$ cat src/rtl/tdc_launch_ctrl.sv
// ---------------------------------------------------------------------------
// tdc_launch_ctrl
//
// Launch-side controller for the TDC delay line. A measurement launches an
// edge into the line, counts coarse clk cycles until a (synchronised) rising
// edge on stop_in, strobes the line's sample input, collects the fine count
// and presents {coarse, fine, timeout} on a valid/ready result port. After
// the result is taken, launch is held low for DRAIN_CYCLES so the line can
// clear before the next run is accepted.
//
// Ports:
//   clk, rst_n        clock, asynchronous active-low reset
//   start / ready     measurement request, accepted when start & ready
//   stop_in           asynchronous stop; rising edge ends the run
//   launch            edge driven into delay_line signal_in
//   sample            one-cycle strobe to delay_line sample
//   dl_fine/dl_valid  fine count and valid from the delay line
//   res_coarse, res_fine, res_timeout, res_valid / res_ready
//                     result port
//
// Optional build macro TDC_LAUNCH_STATS_EN adds the saturating 16-bit
// counters stat_meas (result handshakes) and stat_timeouts (handshakes of a
// timeout result).
// ---------------------------------------------------------------------------
module tdc_launch_ctrl #(
    parameter int COARSE_W     = 16,
    parameter int FINE_W       = 6,
    parameter int TIMEOUT      = 1000,
    parameter int SYNC_STAGES  = 2,
    parameter int FINE_WAIT    = 4,
    parameter int DRAIN_CYCLES = 8
) (
    input  logic                clk,
    input  logic                rst_n,
    input  logic                start,
    output logic                ready,
    input  logic                stop_in,
    output logic                launch,
    output logic                sample,
    input  logic [FINE_W-1:0]   dl_fine,
    input  logic                dl_valid,
    output logic [COARSE_W-1:0] res_coarse,
    output logic [FINE_W-1:0]   res_fine,
    output logic                res_timeout,
    output logic                res_valid,
    input  logic                res_ready
`ifdef TDC_LAUNCH_STATS_EN
    ,
    output logic [15:0]         stat_meas,
    output logic [15:0]         stat_timeouts
`endif
);

    // One small counter serves both the fine-wait and the drain phases.
    localparam int CNT_MAX = (FINE_WAIT > DRAIN_CYCLES) ? FINE_WAIT : DRAIN_CYCLES;
    localparam int CNT_W   = $clog2(CNT_MAX + 1);

    localparam logic [COARSE_W-1:0] TIMEOUT_C    = COARSE_W'(TIMEOUT);
    localparam logic [CNT_W-1:0]    FINE_LAST_C  = CNT_W'(FINE_WAIT - 1);
    localparam logic [CNT_W-1:0]    DRAIN_LAST_C = CNT_W'(DRAIN_CYCLES - 1);

    typedef enum logic [2:0] {
        S_IDLE,
        S_RUN,
        S_SAMPLE,
        S_WAIT_FINE,
        S_HOLD,
        S_DRAIN
    } state_t;

    state_t                state_q, state_d;
    logic [COARSE_W-1:0]   coarse_q, coarse_d;
    logic [CNT_W-1:0]      cnt_q, cnt_d;
    logic                  launch_q, launch_d;
    logic                  sample_q, sample_d;
    logic [COARSE_W-1:0]   res_coarse_q, res_coarse_d;
    logic [FINE_W-1:0]     res_fine_q, res_fine_d;
    logic                  res_timeout_q, res_timeout_d;
    logic                  res_valid_q, res_valid_d;

    logic [SYNC_STAGES-1:0] sync_q, sync_d;
    logic                   prev_q, prev_d;
    logic                   stop_edge;

    // Synchroniser and edge detector run in every state; the FSM only
    // looks at stop_edge while in RUN, so edges elsewhere are dropped.
    always_comb begin
        sync_d    = {sync_q[SYNC_STAGES-2:0], stop_in};
        prev_d    = sync_q[SYNC_STAGES-1];
        stop_edge = sync_q[SYNC_STAGES-1] & ~prev_q;
    end

    always_comb begin
        state_d       = state_q;
        coarse_d      = coarse_q;
        cnt_d         = cnt_q;
        launch_d      = launch_q;
        sample_d      = 1'b0;
        res_coarse_d  = res_coarse_q;
        res_fine_d    = res_fine_q;
        res_timeout_d = res_timeout_q;
        res_valid_d   = res_valid_q;

        case (state_q)
            S_IDLE: begin
                if (start) begin
                    launch_d      = 1'b1;
                    coarse_d      = '0;
                    res_timeout_d = 1'b0;
                    state_d       = S_RUN;
                end
            end
            S_RUN: begin
                // Stop takes priority over a simultaneous timeout.
                if (stop_edge) begin
                    sample_d = 1'b1;   // strobe is high for the SAMPLE cycle
                    state_d  = S_SAMPLE;
                end else if (coarse_q == TIMEOUT_C) begin
                    res_timeout_d = 1'b1;
                    res_fine_d    = '0;
                    res_coarse_d  = TIMEOUT_C;
                    launch_d      = 1'b0;
                    res_valid_d   = 1'b1;
                    state_d       = S_HOLD;
                end else begin
                    coarse_d = coarse_q + 1'b1;
                end
            end
            S_SAMPLE: begin
                cnt_d   = '0;
                state_d = S_WAIT_FINE;
            end
            S_WAIT_FINE: begin
                if (dl_valid) begin
                    res_fine_d   = dl_fine;
                    res_coarse_d = coarse_q;
                    launch_d     = 1'b0;
                    res_valid_d  = 1'b1;
                    state_d      = S_HOLD;
                end else if (cnt_q == FINE_LAST_C) begin
                    res_fine_d    = '0;
                    res_timeout_d = 1'b1;
                    res_coarse_d  = coarse_q;
                    launch_d      = 1'b0;
                    res_valid_d   = 1'b1;
                    state_d       = S_HOLD;
                end else begin
                    cnt_d = cnt_q + 1'b1;
                end
            end
            S_HOLD: begin
                if (res_ready) begin
                    res_valid_d = 1'b0;
                    cnt_d       = '0;
                    state_d     = S_DRAIN;
                end
            end
            S_DRAIN: begin
                if (cnt_q == DRAIN_LAST_C) begin
                    state_d = S_IDLE;
                end else begin
                    cnt_d = cnt_q + 1'b1;
                end
            end
            default: state_d = S_IDLE;
        endcase
    end

    always_ff @(posedge clk or negedge rst_n) begin
        if (!rst_n) begin
            state_q       <= S_IDLE;
            coarse_q      <= '0;
            cnt_q         <= '0;
            launch_q      <= 1'b0;
            sample_q      <= 1'b0;
            res_coarse_q  <= '0;
            res_fine_q    <= '0;
            res_timeout_q <= 1'b0;
            res_valid_q   <= 1'b0;
            sync_q        <= '0;
            prev_q        <= 1'b0;
        end else begin
            state_q       <= state_d;
            coarse_q      <= coarse_d;
            cnt_q         <= cnt_d;
            launch_q      <= launch_d;
            sample_q      <= sample_d;
            res_coarse_q  <= res_coarse_d;
            res_fine_q    <= res_fine_d;
            res_timeout_q <= res_timeout_d;
            res_valid_q   <= res_valid_d;
            sync_q        <= sync_d;
            prev_q        <= prev_d;
        end
    end

    assign ready       = (state_q == S_IDLE);
    assign launch      = launch_q;
    assign sample      = sample_q;
    assign res_coarse  = res_coarse_q;
    assign res_fine    = res_fine_q;
    assign res_timeout = res_timeout_q;
    assign res_valid   = res_valid_q;

`ifdef TDC_LAUNCH_STATS_EN
    logic [15:0] stat_meas_q, stat_meas_d;
    logic [15:0] stat_timeouts_q, stat_timeouts_d;

    always_comb begin
        stat_meas_d     = stat_meas_q;
        stat_timeouts_d = stat_timeouts_q;
        if (res_valid_q && res_ready) begin
            if (stat_meas_q != 16'hFFFF) begin
                stat_meas_d = stat_meas_q + 16'd1;
            end
            if (res_timeout_q && (stat_timeouts_q != 16'hFFFF)) begin
                stat_timeouts_d = stat_timeouts_q + 16'd1;
            end
        end
    end

    always_ff @(posedge clk or negedge rst_n) begin
        if (!rst_n) begin
            stat_meas_q     <= '0;
            stat_timeouts_q <= '0;
        end else begin
            stat_meas_q     <= stat_meas_d;
            stat_timeouts_q <= stat_timeouts_d;
        end
    end

    assign stat_meas     = stat_meas_q;
    assign stat_timeouts = stat_timeouts_q;
`endif

endmodule

$ cat config.mk
export PLATFORM = ihp-sg13g2
export DESIGN_NAME = tdc_launch_ctrl
export DESIGN_NICKNAME = d
export VERILOG_FILES = /design/src/rtl/tdc_launch_ctrl.sv
export SDC_FILE = /design/constraint.sdc
export NUM_CORES = 1
export LEC_CHECK = 0
export ABC_AREA = 1
export BUFFER_PORTS_ARGS = -buffer_cell sg13g2_buf_2
export CAP_MARGIN = 25
export CORE_MARGIN = 20
export CORE_UTILIZATION = 26
export CTS_CLUSTER_SIZE = 6
export DETAILED_ROUTE_END_ITERATION = 6
export GPL_TIMING_DRIVEN = 0
export PLACE_DENSITY = 0.48
export SYNTH_ARGS = -nofsm -noshare
export SYNTH_HDL_FRONTEND = slang
export SYNTH_SLANG_ARGS = --single-unit
$ cat constraint.sdc
create_clock -name clk -period 1.55 [get_ports clk]
set_clock_uncertainty 0.15 [all_clocks]
set_input_delay 0.31 -clock clk [delete_from_list [all_inputs] [get_ports clk]]
set_output_delay 0.31 -clock clk [all_outputs]
set_load 0.02 [all_outputs]
==> results.py, run 1 <==
metrics = {
    "run_status": {
        "status": "completed",
    },
    "place": {
        "dp_cells": 346,
        "place_area_sq_um": 5070,
        "gp_congestion": 0.499,
        "portBuffers": 38,
        "dp_hpwl_microns": 6770,
    },
    "worst_setup_path": {
        "timing.rr.start": "coarse_q[6]",
        "slowest_delay_ns": 0.21,
        "critPathLaunchType": "flop",
        "worst_setup_path_end_kind": "flop",
        "r2r-end": "res_coarse[12]",
        "rrSetupSlack_ns": 0.08,
        "crit_buf_inv": 5,
        "crit_chain": "nand2_2 -> inv_2 -> nand2_2 -> nor2_2 -> nand2_2 -> a21oi_2 -> nand3_1 -> buf_8 -> buf_16 -> buf_16 -> buf_16 -> nor3_2 -> a21o_1",
        "required_ns": 1.52,
        "cp_top_family": "simple AND/OR/NAND/NOR gates",
        "path_max_fanout": 8,
        "arrival_ns": 1.44,
        "path_class": "flop to flop",
        "critPathSlowestCell": "dfrbpq_2",
        "r2r_cells": 13,
    },
    "worst_hold_path": {
        "min_path_type": "flop to flop",
        "worstHoldPathCells": 0,
        "worstHoldEndpoint": "sync_q[1]",
        "worstHoldStart": "sync_q[0]",
    },
    "timing": {
        "tightest_slew_ns": 0.254,
        "finalHoldViolCount": 0,
        "period_share_pct": 94.7,
        "finalCriticalPeriod_ns": 1.47,
        "setup_violations": 0,
        "drv_slew": 0,
        "rsz0062_at_grt": "true",
        "fmax_ghz": 0.681,
        "drv_fanout": 0,
        "max_slew_margin_pct": 89.9,
    },
    "drt": {
        "drt_iter0_markers": 65,
        "route.detailed.drc": 0,
        "vias": 2141,
        "drt-vias-per-instance": 5.59,
        "first_pass_iters": 4,
        "routed_wirelength_microns": 9020,
        "ant_nets": 0,
        "wire_per_inst_microns": 23.5,
    },
    "yosys": {
        "synth_top_cell_by_area": "dfrbpq_1",
        "synthCells": 292,
        "seq_area_frac_synth_pct": 55.3,
        "netlist_area_sq_um": 4610,
        "ys_seq_elements": 52,
        "ys_types": 27,
        "synth-main-ff-cell": "dfrbpq_1",
        "ys_warn_count": 1,
        "synth.area.top_cells": "dfrbpq_1 55%, nand2_1 6.3%, nor2_1 6.1%, inv_1 4.8%, nor3_1 4.5%",
        "netlist.area_leader.share_pct": 55.3,
        "syn_area_per_cell_sq_um": 15.8,
        "syn-num-nets": 304,
    },
    "floorplanning": {
        "rows": 34,
        "pin_count": 39,
        "die_w_microns": 173,
        "dieHeight_microns": 173,
        "die_area_sq_um": 30000,
        "initial_core_util_pct": 27.0,
        "core-area_sq_um": 17100,
        "taps": 0,
    },
    "cells_and_area": {
        "drive_gt1_share_pct": 28.2,
        "diodes": 0,
        "fin_nets": 393,
        "ff_latch_area_sq_um": 2570,
        "stdcell_area_sq_um": 5650,
        "multi_input_comb_area_sq_um": 1730,
        "syn_to_final_growth_pct": 22.6,
        "fillerInstances": 1159,
        "finalNonFillerCells": 383,
    },
    "clock_tree": {
        "cts.sinks": 52,
        "clockBufferDepth": 2,
        "clock_latency_ns": 0.24,
        "cts_max_level": 3,
        "clk_pin_slew_worst_paths_ns": 0.06,
        "clockRootBuffer": "buf_4",
        "tritoncts": "done",
        "cts_inserted_buffers": 9,
    },
    "power": {
        "p_leak_nw": 736,
        "power.density_nw_per_um2": 839,
        "vdd_ir_drop_max_uv": 11500,
    },
    "global_route": {
        "grt_max_degree": 9,
        "grt_antenna_before_repair": 0,
        "grt_pass1_wl_microns": 14200,
        "grt_use_total_pct": 4.12,
        "grt_pass1_vias": 2187,
        "gr-total-overflow": 0,
    },
    "run": {
        "maxCapViolCount": 0,
    },
}
synthesized netlist by cell type (3+ instances only):
cell	n
buf_8	5
inv_2	4
a21o_1	10
nor2_1	39
nor2b_1	4
inv_1	41
o21ai_1	22
nand3b_1	4
nor3_1	23
nand2_2	6
nand3_1	12
nor2_2	3
nand2b_1	3
nand2_1	40
dfrbpq_1	52
a21oi_1	13
cells by family (layout without fill, tap and decap cells):
logic type	after synthesis	after routing	synth area share (%)
buffers and inverters	53	144	8.74
AO/OA/AOI/OAI	48	48	10.5
AND/OR/NAND/NOR	139	139	25.5
flip-flops	52	52	55.3
state kept, by name, indices dropped and copies added (netlist names):
register and flops:
launch 1, sync_q 2, res_fine 6, res_coarse 16, coarse_q 16, res_timeout 1, cnt_q 4, prev_q 1
sample 1, state_q 3, res_valid 1
per-stage QoR:
step	hold slack, ns	utilization [%]	power (W)	TNS [ns]	setup WS [ns]
after global placement	0.0358	29.0	0.00382	-0.0540	-0.0249
after global routing	0.0633	33.1	0.00503	-0.0589	-0.0295
after CTS	0.0513	31.6	0.00453	0	0.0188
after detailed placement	0.0365	29.7	0.00389	-10.34	-0.475
after floorplan	0.0336	-	0.00336	0	0.262
final	0.0495	33.1	0.00474	0	0.0825
layout make-up:
| type | instances | area share [%] |
|---|---|---|
| clock inverter | 4 | 0.385 |
| buffer | 7 | 2.86 |
| multi-input combinational | 187 | 30.6 |
| clock buffer | 9 | 2.31 |
| sequential | 52 | 45.4 |
| timing repair buffer | 78 | 13.6 |
| inverter | 46 | 4.82 |
how the worst max path moves through the flow:
stage,startpoint,to,slack (ns),cells past startpoint
after floorplan,coarse_q[6],res_coarse[11],0.26,11
after global placement,state_q[2],coarse_q[12],-0.02,9
after detailed placement,state_q[0],res_coarse[11],-0.47,13
after CTS,state_q[2],coarse_q[12],0.02,10
after global routing,coarse_q[0],res_coarse[12],-0.03,12
final,coarse_q[6],res_coarse[12],0.08,13
where the power goes:
group	total [W]	switching (W)	internal, W
Clock	0.000530	0.000307	0.000222
Combinational	0.00187	0.000993	0.000879
Sequential	0.00234	0.000112	0.00223
Total	0.00474	0.00141	0.00333
layout by cell type, fill, tap and decap left out:
cell,count
inv_1,42
dfrbpq_1,41
buf_2,39
nor2_1,35
nand2_1,34
buf_1,32
o21ai_1,22
nor3_1,19
buf_4,14
nand2_2,12
nand3_1,12
a21oi_1,12
dfrbpq_2,11
a21o_1,10
nor2_2,7
inv_2,6
nor3_2,5
buf_8,5
nor2b_1,4
nand3b_1,4
nand2b_1,3
buf_16,3
inv_4,2
a21oi_2,2
nor4_1,1
nor4_2,1
nand4_1,1
a22oi_1,1
a221oi_1,1
nor2b_2,1
dlygate4sd3_1,1
worst register-to-register path, stage by stage, from the launching register on:
cell      delay, ns
dfrbpq_2       0.21
nand2_2        0.06
inv_2          0.04
nand2_2        0.06
nor2_2         0.06
nand2_2        0.07
a21oi_2        0.08
nand3_1        0.11
buf_8          0.11
buf_16         0.08
buf_16         0.07
buf_16         0.07
nor3_2         0.09
a21o_1         0.08
routing by layer:
| metal | vias to the layer above | global-route usage (%) | routed length [microns] |
|---|---|---|---|
| Metal1 | 1165 | - | - |
| Metal3 | 20 | 6.49 | 3940 |
| Metal2 | 956 | 10.5 | 5010 |
| Metal5 | - | 0 | 0 |
| Metal4 | 0 | 0 | 69 |
what timing repair did:
action                     4_1_cts  5_1_grt
pin swaps                        4       12
resized for setup               30       21
setup endpoints to repair       36       30
hold buffers                     1        0
setup buffers                    7       16
hold endpoints to repair         1        0
Note: power is estimated with default switching activity, not from simulation.
==> run 2, diff against run 1 <==
PLACE_DENSITY = 0.49   (was 0.48)
TNS_END_PERCENT = 5   (was default)
clock period = 1.3 ns   (was 1.55 ns; I/O delays follow)
==> results.py, run 2 (same netlist as run 1, synthesis figures left out) <==
metrics = {
    "timing": {
        "drv_fanout": 0,
        "max_slew_margin_pct": 88.2,
        "setup_violations": 45,
        "tightest_slew_ns": 0.297,
        "period_share_pct": 113,
        "fmax_ghz": 0.681,
        "finalHoldViolCount": 0,
        "drv_slew": 0,
        "rsz0062_at_grt": "true",
        "finalCriticalPeriod_ns": 1.47,
        "final.setup.worst_slack_ns": -0.168,
    },
    "place": {
        "portBuffers": 38,
        "gp_congestion": 0.521,
        "dp_cells": 347,
        "dp_hpwl_microns": 6800,
    },
    "power": {
        "power_w": 0.00616,
        "p_leak_nw": 715,
        "vdd_ir_drop_max_uv": 12600,
        "power.density_nw_per_um2": 1020,
    },
    "drt": {
        "ant_nets": 0,
        "vias": 2285,
        "route.detailed.drc": 0,
        "wire_per_inst_microns": 24.0,
        "drt_iter0_markers": 60,
        "first_pass_iters": 4,
        "drt-vias-per-instance": 5.70,
        "routed_wirelength_microns": 9610,
    },
    "worst_setup_path": {
        "path_max_fanout": 8,
        "required_ns": 1.26,
        "worst_setup_path_end_kind": "flop",
        "path_class": "flop to flop",
        "critPathLaunchType": "flop",
        "arrival_ns": 1.43,
    },
    "floorplanning": {
        "die_w_microns": 173,
        "rows": 34,
        "taps": 0,
        "dieHeight_microns": 173,
        "die_area_sq_um": 30000,
        "core-area_sq_um": 17100,
        "pin_count": 39,
        "initial_core_util_pct": 27.0,
    },
    "cells_and_area": {
        "syn_to_final_growth_pct": 31.4,
        "finalNonFillerCells": 401,
        "final_common_cell": "buf_1",
        "diodes": 0,
        "drive_gt1_share_pct": 34.4,
        "fin_nets": 411,
        "final_cell_mix": "47 x buf_1, 41 x buf_2, 40 x inv_1, 39 x dfrbpq_1, 30 x nor2_1",
    },
    "clock_tree": {
        "cts_max_level": 3,
        "clockBufferDepth": 2,
        "cts.sinks": 52,
        "clockRootBuffer": "buf_4",
        "clock_latency_ns": 0.24,
        "clk_pin_slew_worst_paths_ns": 0.05,
        "cts_inserted_buffers": 9,
        "tritoncts": "done",
    },
    "global_route": {
        "gr-total-overflow": 0,
        "grt_max_degree": 9,
        "grt_antenna_before_repair": 0,
        "grt_pass1_wl_microns": 15300,
        "grt_pass1_vias": 2437,
        "grt_use_total_pct": 4.43,
    },
    "run_status": {
        "violations": "negative setup slack",
        "status": "complete, but fails checks",
    },
    "run": {
        "maxCapViolCount": 0,
    },
    "worst_hold_path": {
        "min_path_type": "input port to flop",
    },
}
-- run 2: layer usage --
metal	track usage, %	wire length [microns]	vias to the layer above
Metal1	-	-	1203
Metal2	10.7	5050	1037
Metal3	7.36	4320	45
Metal4	0	234	0
Metal5	0	0	-
-- run 2: timing repair --
item | 4_1_cts | 5_1_grt
pin swaps | 15 | 22
endpoints found under the hold margin | 1 | 0
setup buffers | 27 | 15
gates resized for setup | 67 | 23
endpoints found under the setup margin | 48 | 48
cloned | 0 | 0
hold buffers | 1 | 0
-- run 2: cell type report --
class	count	area [sq um]
flip-flops and latches	52	2570
clock inverters	4	21.8
multi-input cells	187	1850
plain buffers	7	171
inverters	46	276
clock buffers	9	131
repair buffers	96	1040
fillers	1140	11000
-- run 2: worst max-delay path, cell delays in order, from the launching register on --
cell,delay [ns]
dfrbpq_1,0.21
nor2_1,0.08
nand2_1,0.08
nor2_2,0.07
nand2_2,0.06
buf_1,0.08
buf_1,0.07
nand2_2,0.04
a21oi_2,0.09
buf_1,0.09
nand2_2,0.04
inv_2,0.04
buf_8,0.08
buf_16,0.08
nor3_1,0.09
-- run 2: report_power, final --
group	total, W	switching [W]	internal [W]
Sequential	0.00282	0.000151	0.00266
Clock	0.000625	0.000360	0.000265
Combinational	0.00272	0.00131	0.00141
Total	0.00616	0.00182	0.00434
-- run 2: worst paths after layout --
| path | from | end | slack [ns] | cells past startpoint |
|---|---|---|---|---|
| max in group asynchronous | rst_n | res_valid | 0.33 | 4 |
| worst max-delay path | coarse_q[13] | coarse_q[9] | -0.17 | 14 |
| worst max register to register | coarse_q[13] | coarse_q[9] | -0.17 | 14 |
| worst min register to register | sync_q[0] | sync_q[1] | 0.05 | 0 |
| min in group asynchronous | rst_n | res_fine[0] | 0.22 | 2 |
| worst min-delay path | dl_fine[2] | res_fine[2] | 0.05 | 3 |
-- run 2: per-stage QoR --
stage	setup slack, ns	utilization [%]	setup TNS, ns	hold slack, ns	cell area (sq um)
global placement	-0.238	29.0	-7.31	0.0364	4960
floorplan	0.0117	-	0	0.0336	4610
detailed placement	-0.711	29.7	-20.82	0.0342	5080
finish	-0.168	35.5	-4.46	0.0459	6060
global route	-0.276	35.5	-9.46	0.0209	6060
CTS	-0.159	34.0	-4.12	0.0316	5820
==> run 3, diff against run 2 <==
CORE_MARGIN = 25   (was 20)
PLACE_DENSITY = default   (was 0.49)
clock period = 1.86 ns   (was 1.3 ns; I/O delays follow)
==> results.py, run 3 (same netlist as run 1, synthesis figures left out) <==
metrics = {
    "drt": {
        "vias": 2095,
        "wl_metal2_microns": 4790,
        "wl_metal4_microns": 147,
        "ant_nets": 0,
        "wire_per_inst_microns": 24.3,
        "route.detailed.drc": 0,
        "wl_metal3_microns": 3850,
        "first_pass_iters": 4,
        "drt-vias-per-instance": 5.79,
        "drt_iter0_markers": 105,
        "routed_wirelength_microns": 8790,
    },
    "cells_and_area": {
        "fin_nets": 372,
        "diodes": 0,
        "finalNonFillerCells": 362,
        "final_common_cell": "dfrbpq_1",
        "syn_to_final_growth_pct": 14.7,
        "final_cell_mix": "51 x dfrbpq_1, 45 x inv_1, 42 x buf_2, 38 x nand2_1, 38 x nor2_1",
        "drive_gt1_share_pct": 22.7,
    },
    "timing": {
        "hold_slack_ns": 0.0485,
        "tightest_slew_ns": 0.275,
        "drv_fanout": 0,
        "finalHoldViolCount": 0,
        "finalCriticalPeriod_ns": 1.72,
        "rsz0062_at_grt": "false",
        "setup_violations": 0,
        "fmax_ghz": 0.581,
        "drv_slew": 0,
        "period_share_pct": 92.5,
        "max_slew_margin_pct": 89.0,
    },
    "worst_setup_path": {
        "worst_setup_path_end_kind": "flop",
        "critPathLaunchType": "flop",
        "path_max_fanout": 8,
        "arrival_ns": 1.68,
        "path_class": "flop to flop",
        "required_ns": 1.82,
    },
    "power": {
        "p_switching_w": 0.00110,
        "seq_power_share_pct": 53.2,
        "comb_power_share_pct": 35.1,
        "vdd_ir_drop_max_uv": 4590,
        "pwr-share-clk_pct": 11.6,
        "p_leak_nw": 750,
        "power.density_nw_per_um2": 692,
        "p_int_w": 0.00256,
        "power.share.switching_pct": 30.0,
    },
    "place": {
        "gp_congestion": 0.515,
        "dp_hpwl_microns": 7050,
        "portBuffers": 38,
        "dp_cells": 347,
    },
    "floorplanning": {
        "rows": 34,
        "taps": 0,
        "die_area_sq_um": 33500,
        "core-area_sq_um": 17000,
        "initial_core_util_pct": 27.1,
        "die_w_microns": 183,
        "pin_count": 39,
        "dieHeight_microns": 183,
    },
    "clock_tree": {
        "hold_buffers": 0,
        "cts.sinks": 52,
        "clockBufferDepth": 2,
        "cts_max_level": 3,
        "cts_inserted_buffers": 9,
        "clockRootBuffer": "buf_4",
        "clk_pin_slew_worst_paths_ns": 0.05,
        "clock_latency_ns": 0.23,
        "tritoncts": "done",
    },
    "global_route": {
        "grt_pass1_wl_microns": 13600,
        "grt_antenna_before_repair": 0,
        "grt_pass1_vias": 2180,
        "grt_use_total_pct": 3.54,
        "grt_max_degree": 9,
        "gr-total-overflow": 0,
    },
    "run_status": {
        "status": "completed",
    },
    "run": {
        "maxCapViolCount": 0,
    },
    "worst_hold_path": {
        "min_path_type": "flop to flop",
    },
}
## run 3: worst max-delay path: stages, from the launching register on
cell and delay [ns]:
dfrbpq_1 0.22, nand2_1 0.10, inv_2 0.05, nand2_2 0.06, nor2_2 0.06, nand2_2 0.07, a21oi_1 0.10, nand3_1 0.14
buf_8 0.11, buf_4 0.10, buf_8 0.09, buf_2 0.12, nor3_1 0.13, a21o_1 0.10
## run 3: timing repair
item / in CTS / in global routing
endpoints found under the hold margin: 0 / 0
gates cloned: 0 / 0
pin swaps: 0 / 2
resized for setup: 3 / 9
endpoints found under the setup margin: 17 / 19
setup buffers: 0 / 2
## run 3: area by class of cell
class,instances,area (sq um)
fill,1156,11700
sequential,52,2550
multi-input combinational,187,1690
timing repair buffer,57,497
inverter,46,263
buffer,7,140
clock buffer,9,131
clock inverter,4,21.8
## run 3: final timing paths
| kind | from | to | slack [ns] | cells after the start |
|---|---|---|---|---|
| max in group asynchronous | rst_n | cnt_q[1] | 0.66 | 4 |
| min in group asynchronous | rst_n | coarse_q[13] | 0.33 | 2 |
| min | sync_q[0] | sync_q[1] | 0.05 | 0 |
| max | coarse_q[6] | res_coarse[13] | 0.14 | 13 |
| max reg2reg | coarse_q[6] | res_coarse[13] | 0.14 | 13 |
| min reg2reg | sync_q[0] | sync_q[1] | 0.05 | 0 |
## run 3: stage by stage
step           setup WS, ns  instance area, sq um  power [W]  util [%]  setup TNS (ns)
2_1_floorplan         0.572                  4610    0.00280         -               0
3_3_place_gp          0.360                  4960    0.00316      29.1               0
3_5_place_dp         -0.161                  5080    0.00323      29.8           -1.92
4_1_cts             0.00755                  5240    0.00367      30.8               0
5_1_grt             0.00874                  5290    0.00387      31.1               0
6_report              0.139                  5290    0.00366      31.1               0
## run 3: power groups by stage
| stage | clock network [W] | registers [W] | logic, W |
|---|---|---|---|
| global placement | 0 | 0.00196 | 0.00120 |
| floorplan | 0 | 0.00204 | 0.000756 |
| detailed placement | 0 | 0.00197 | 0.00126 |
| global route | 0.000482 | 0.00197 | 0.00142 |
| finish | 0.000426 | 0.00195 | 0.00128 |
| CTS | 0.000447 | 0.00195 | 0.00127 |
## run 3: per-layer routing
metal   share of wire, %  GRT usage, %
Metal2                55          8.89
Metal5                 0             0
Metal3                44          5.62
Metal4               1.7             0
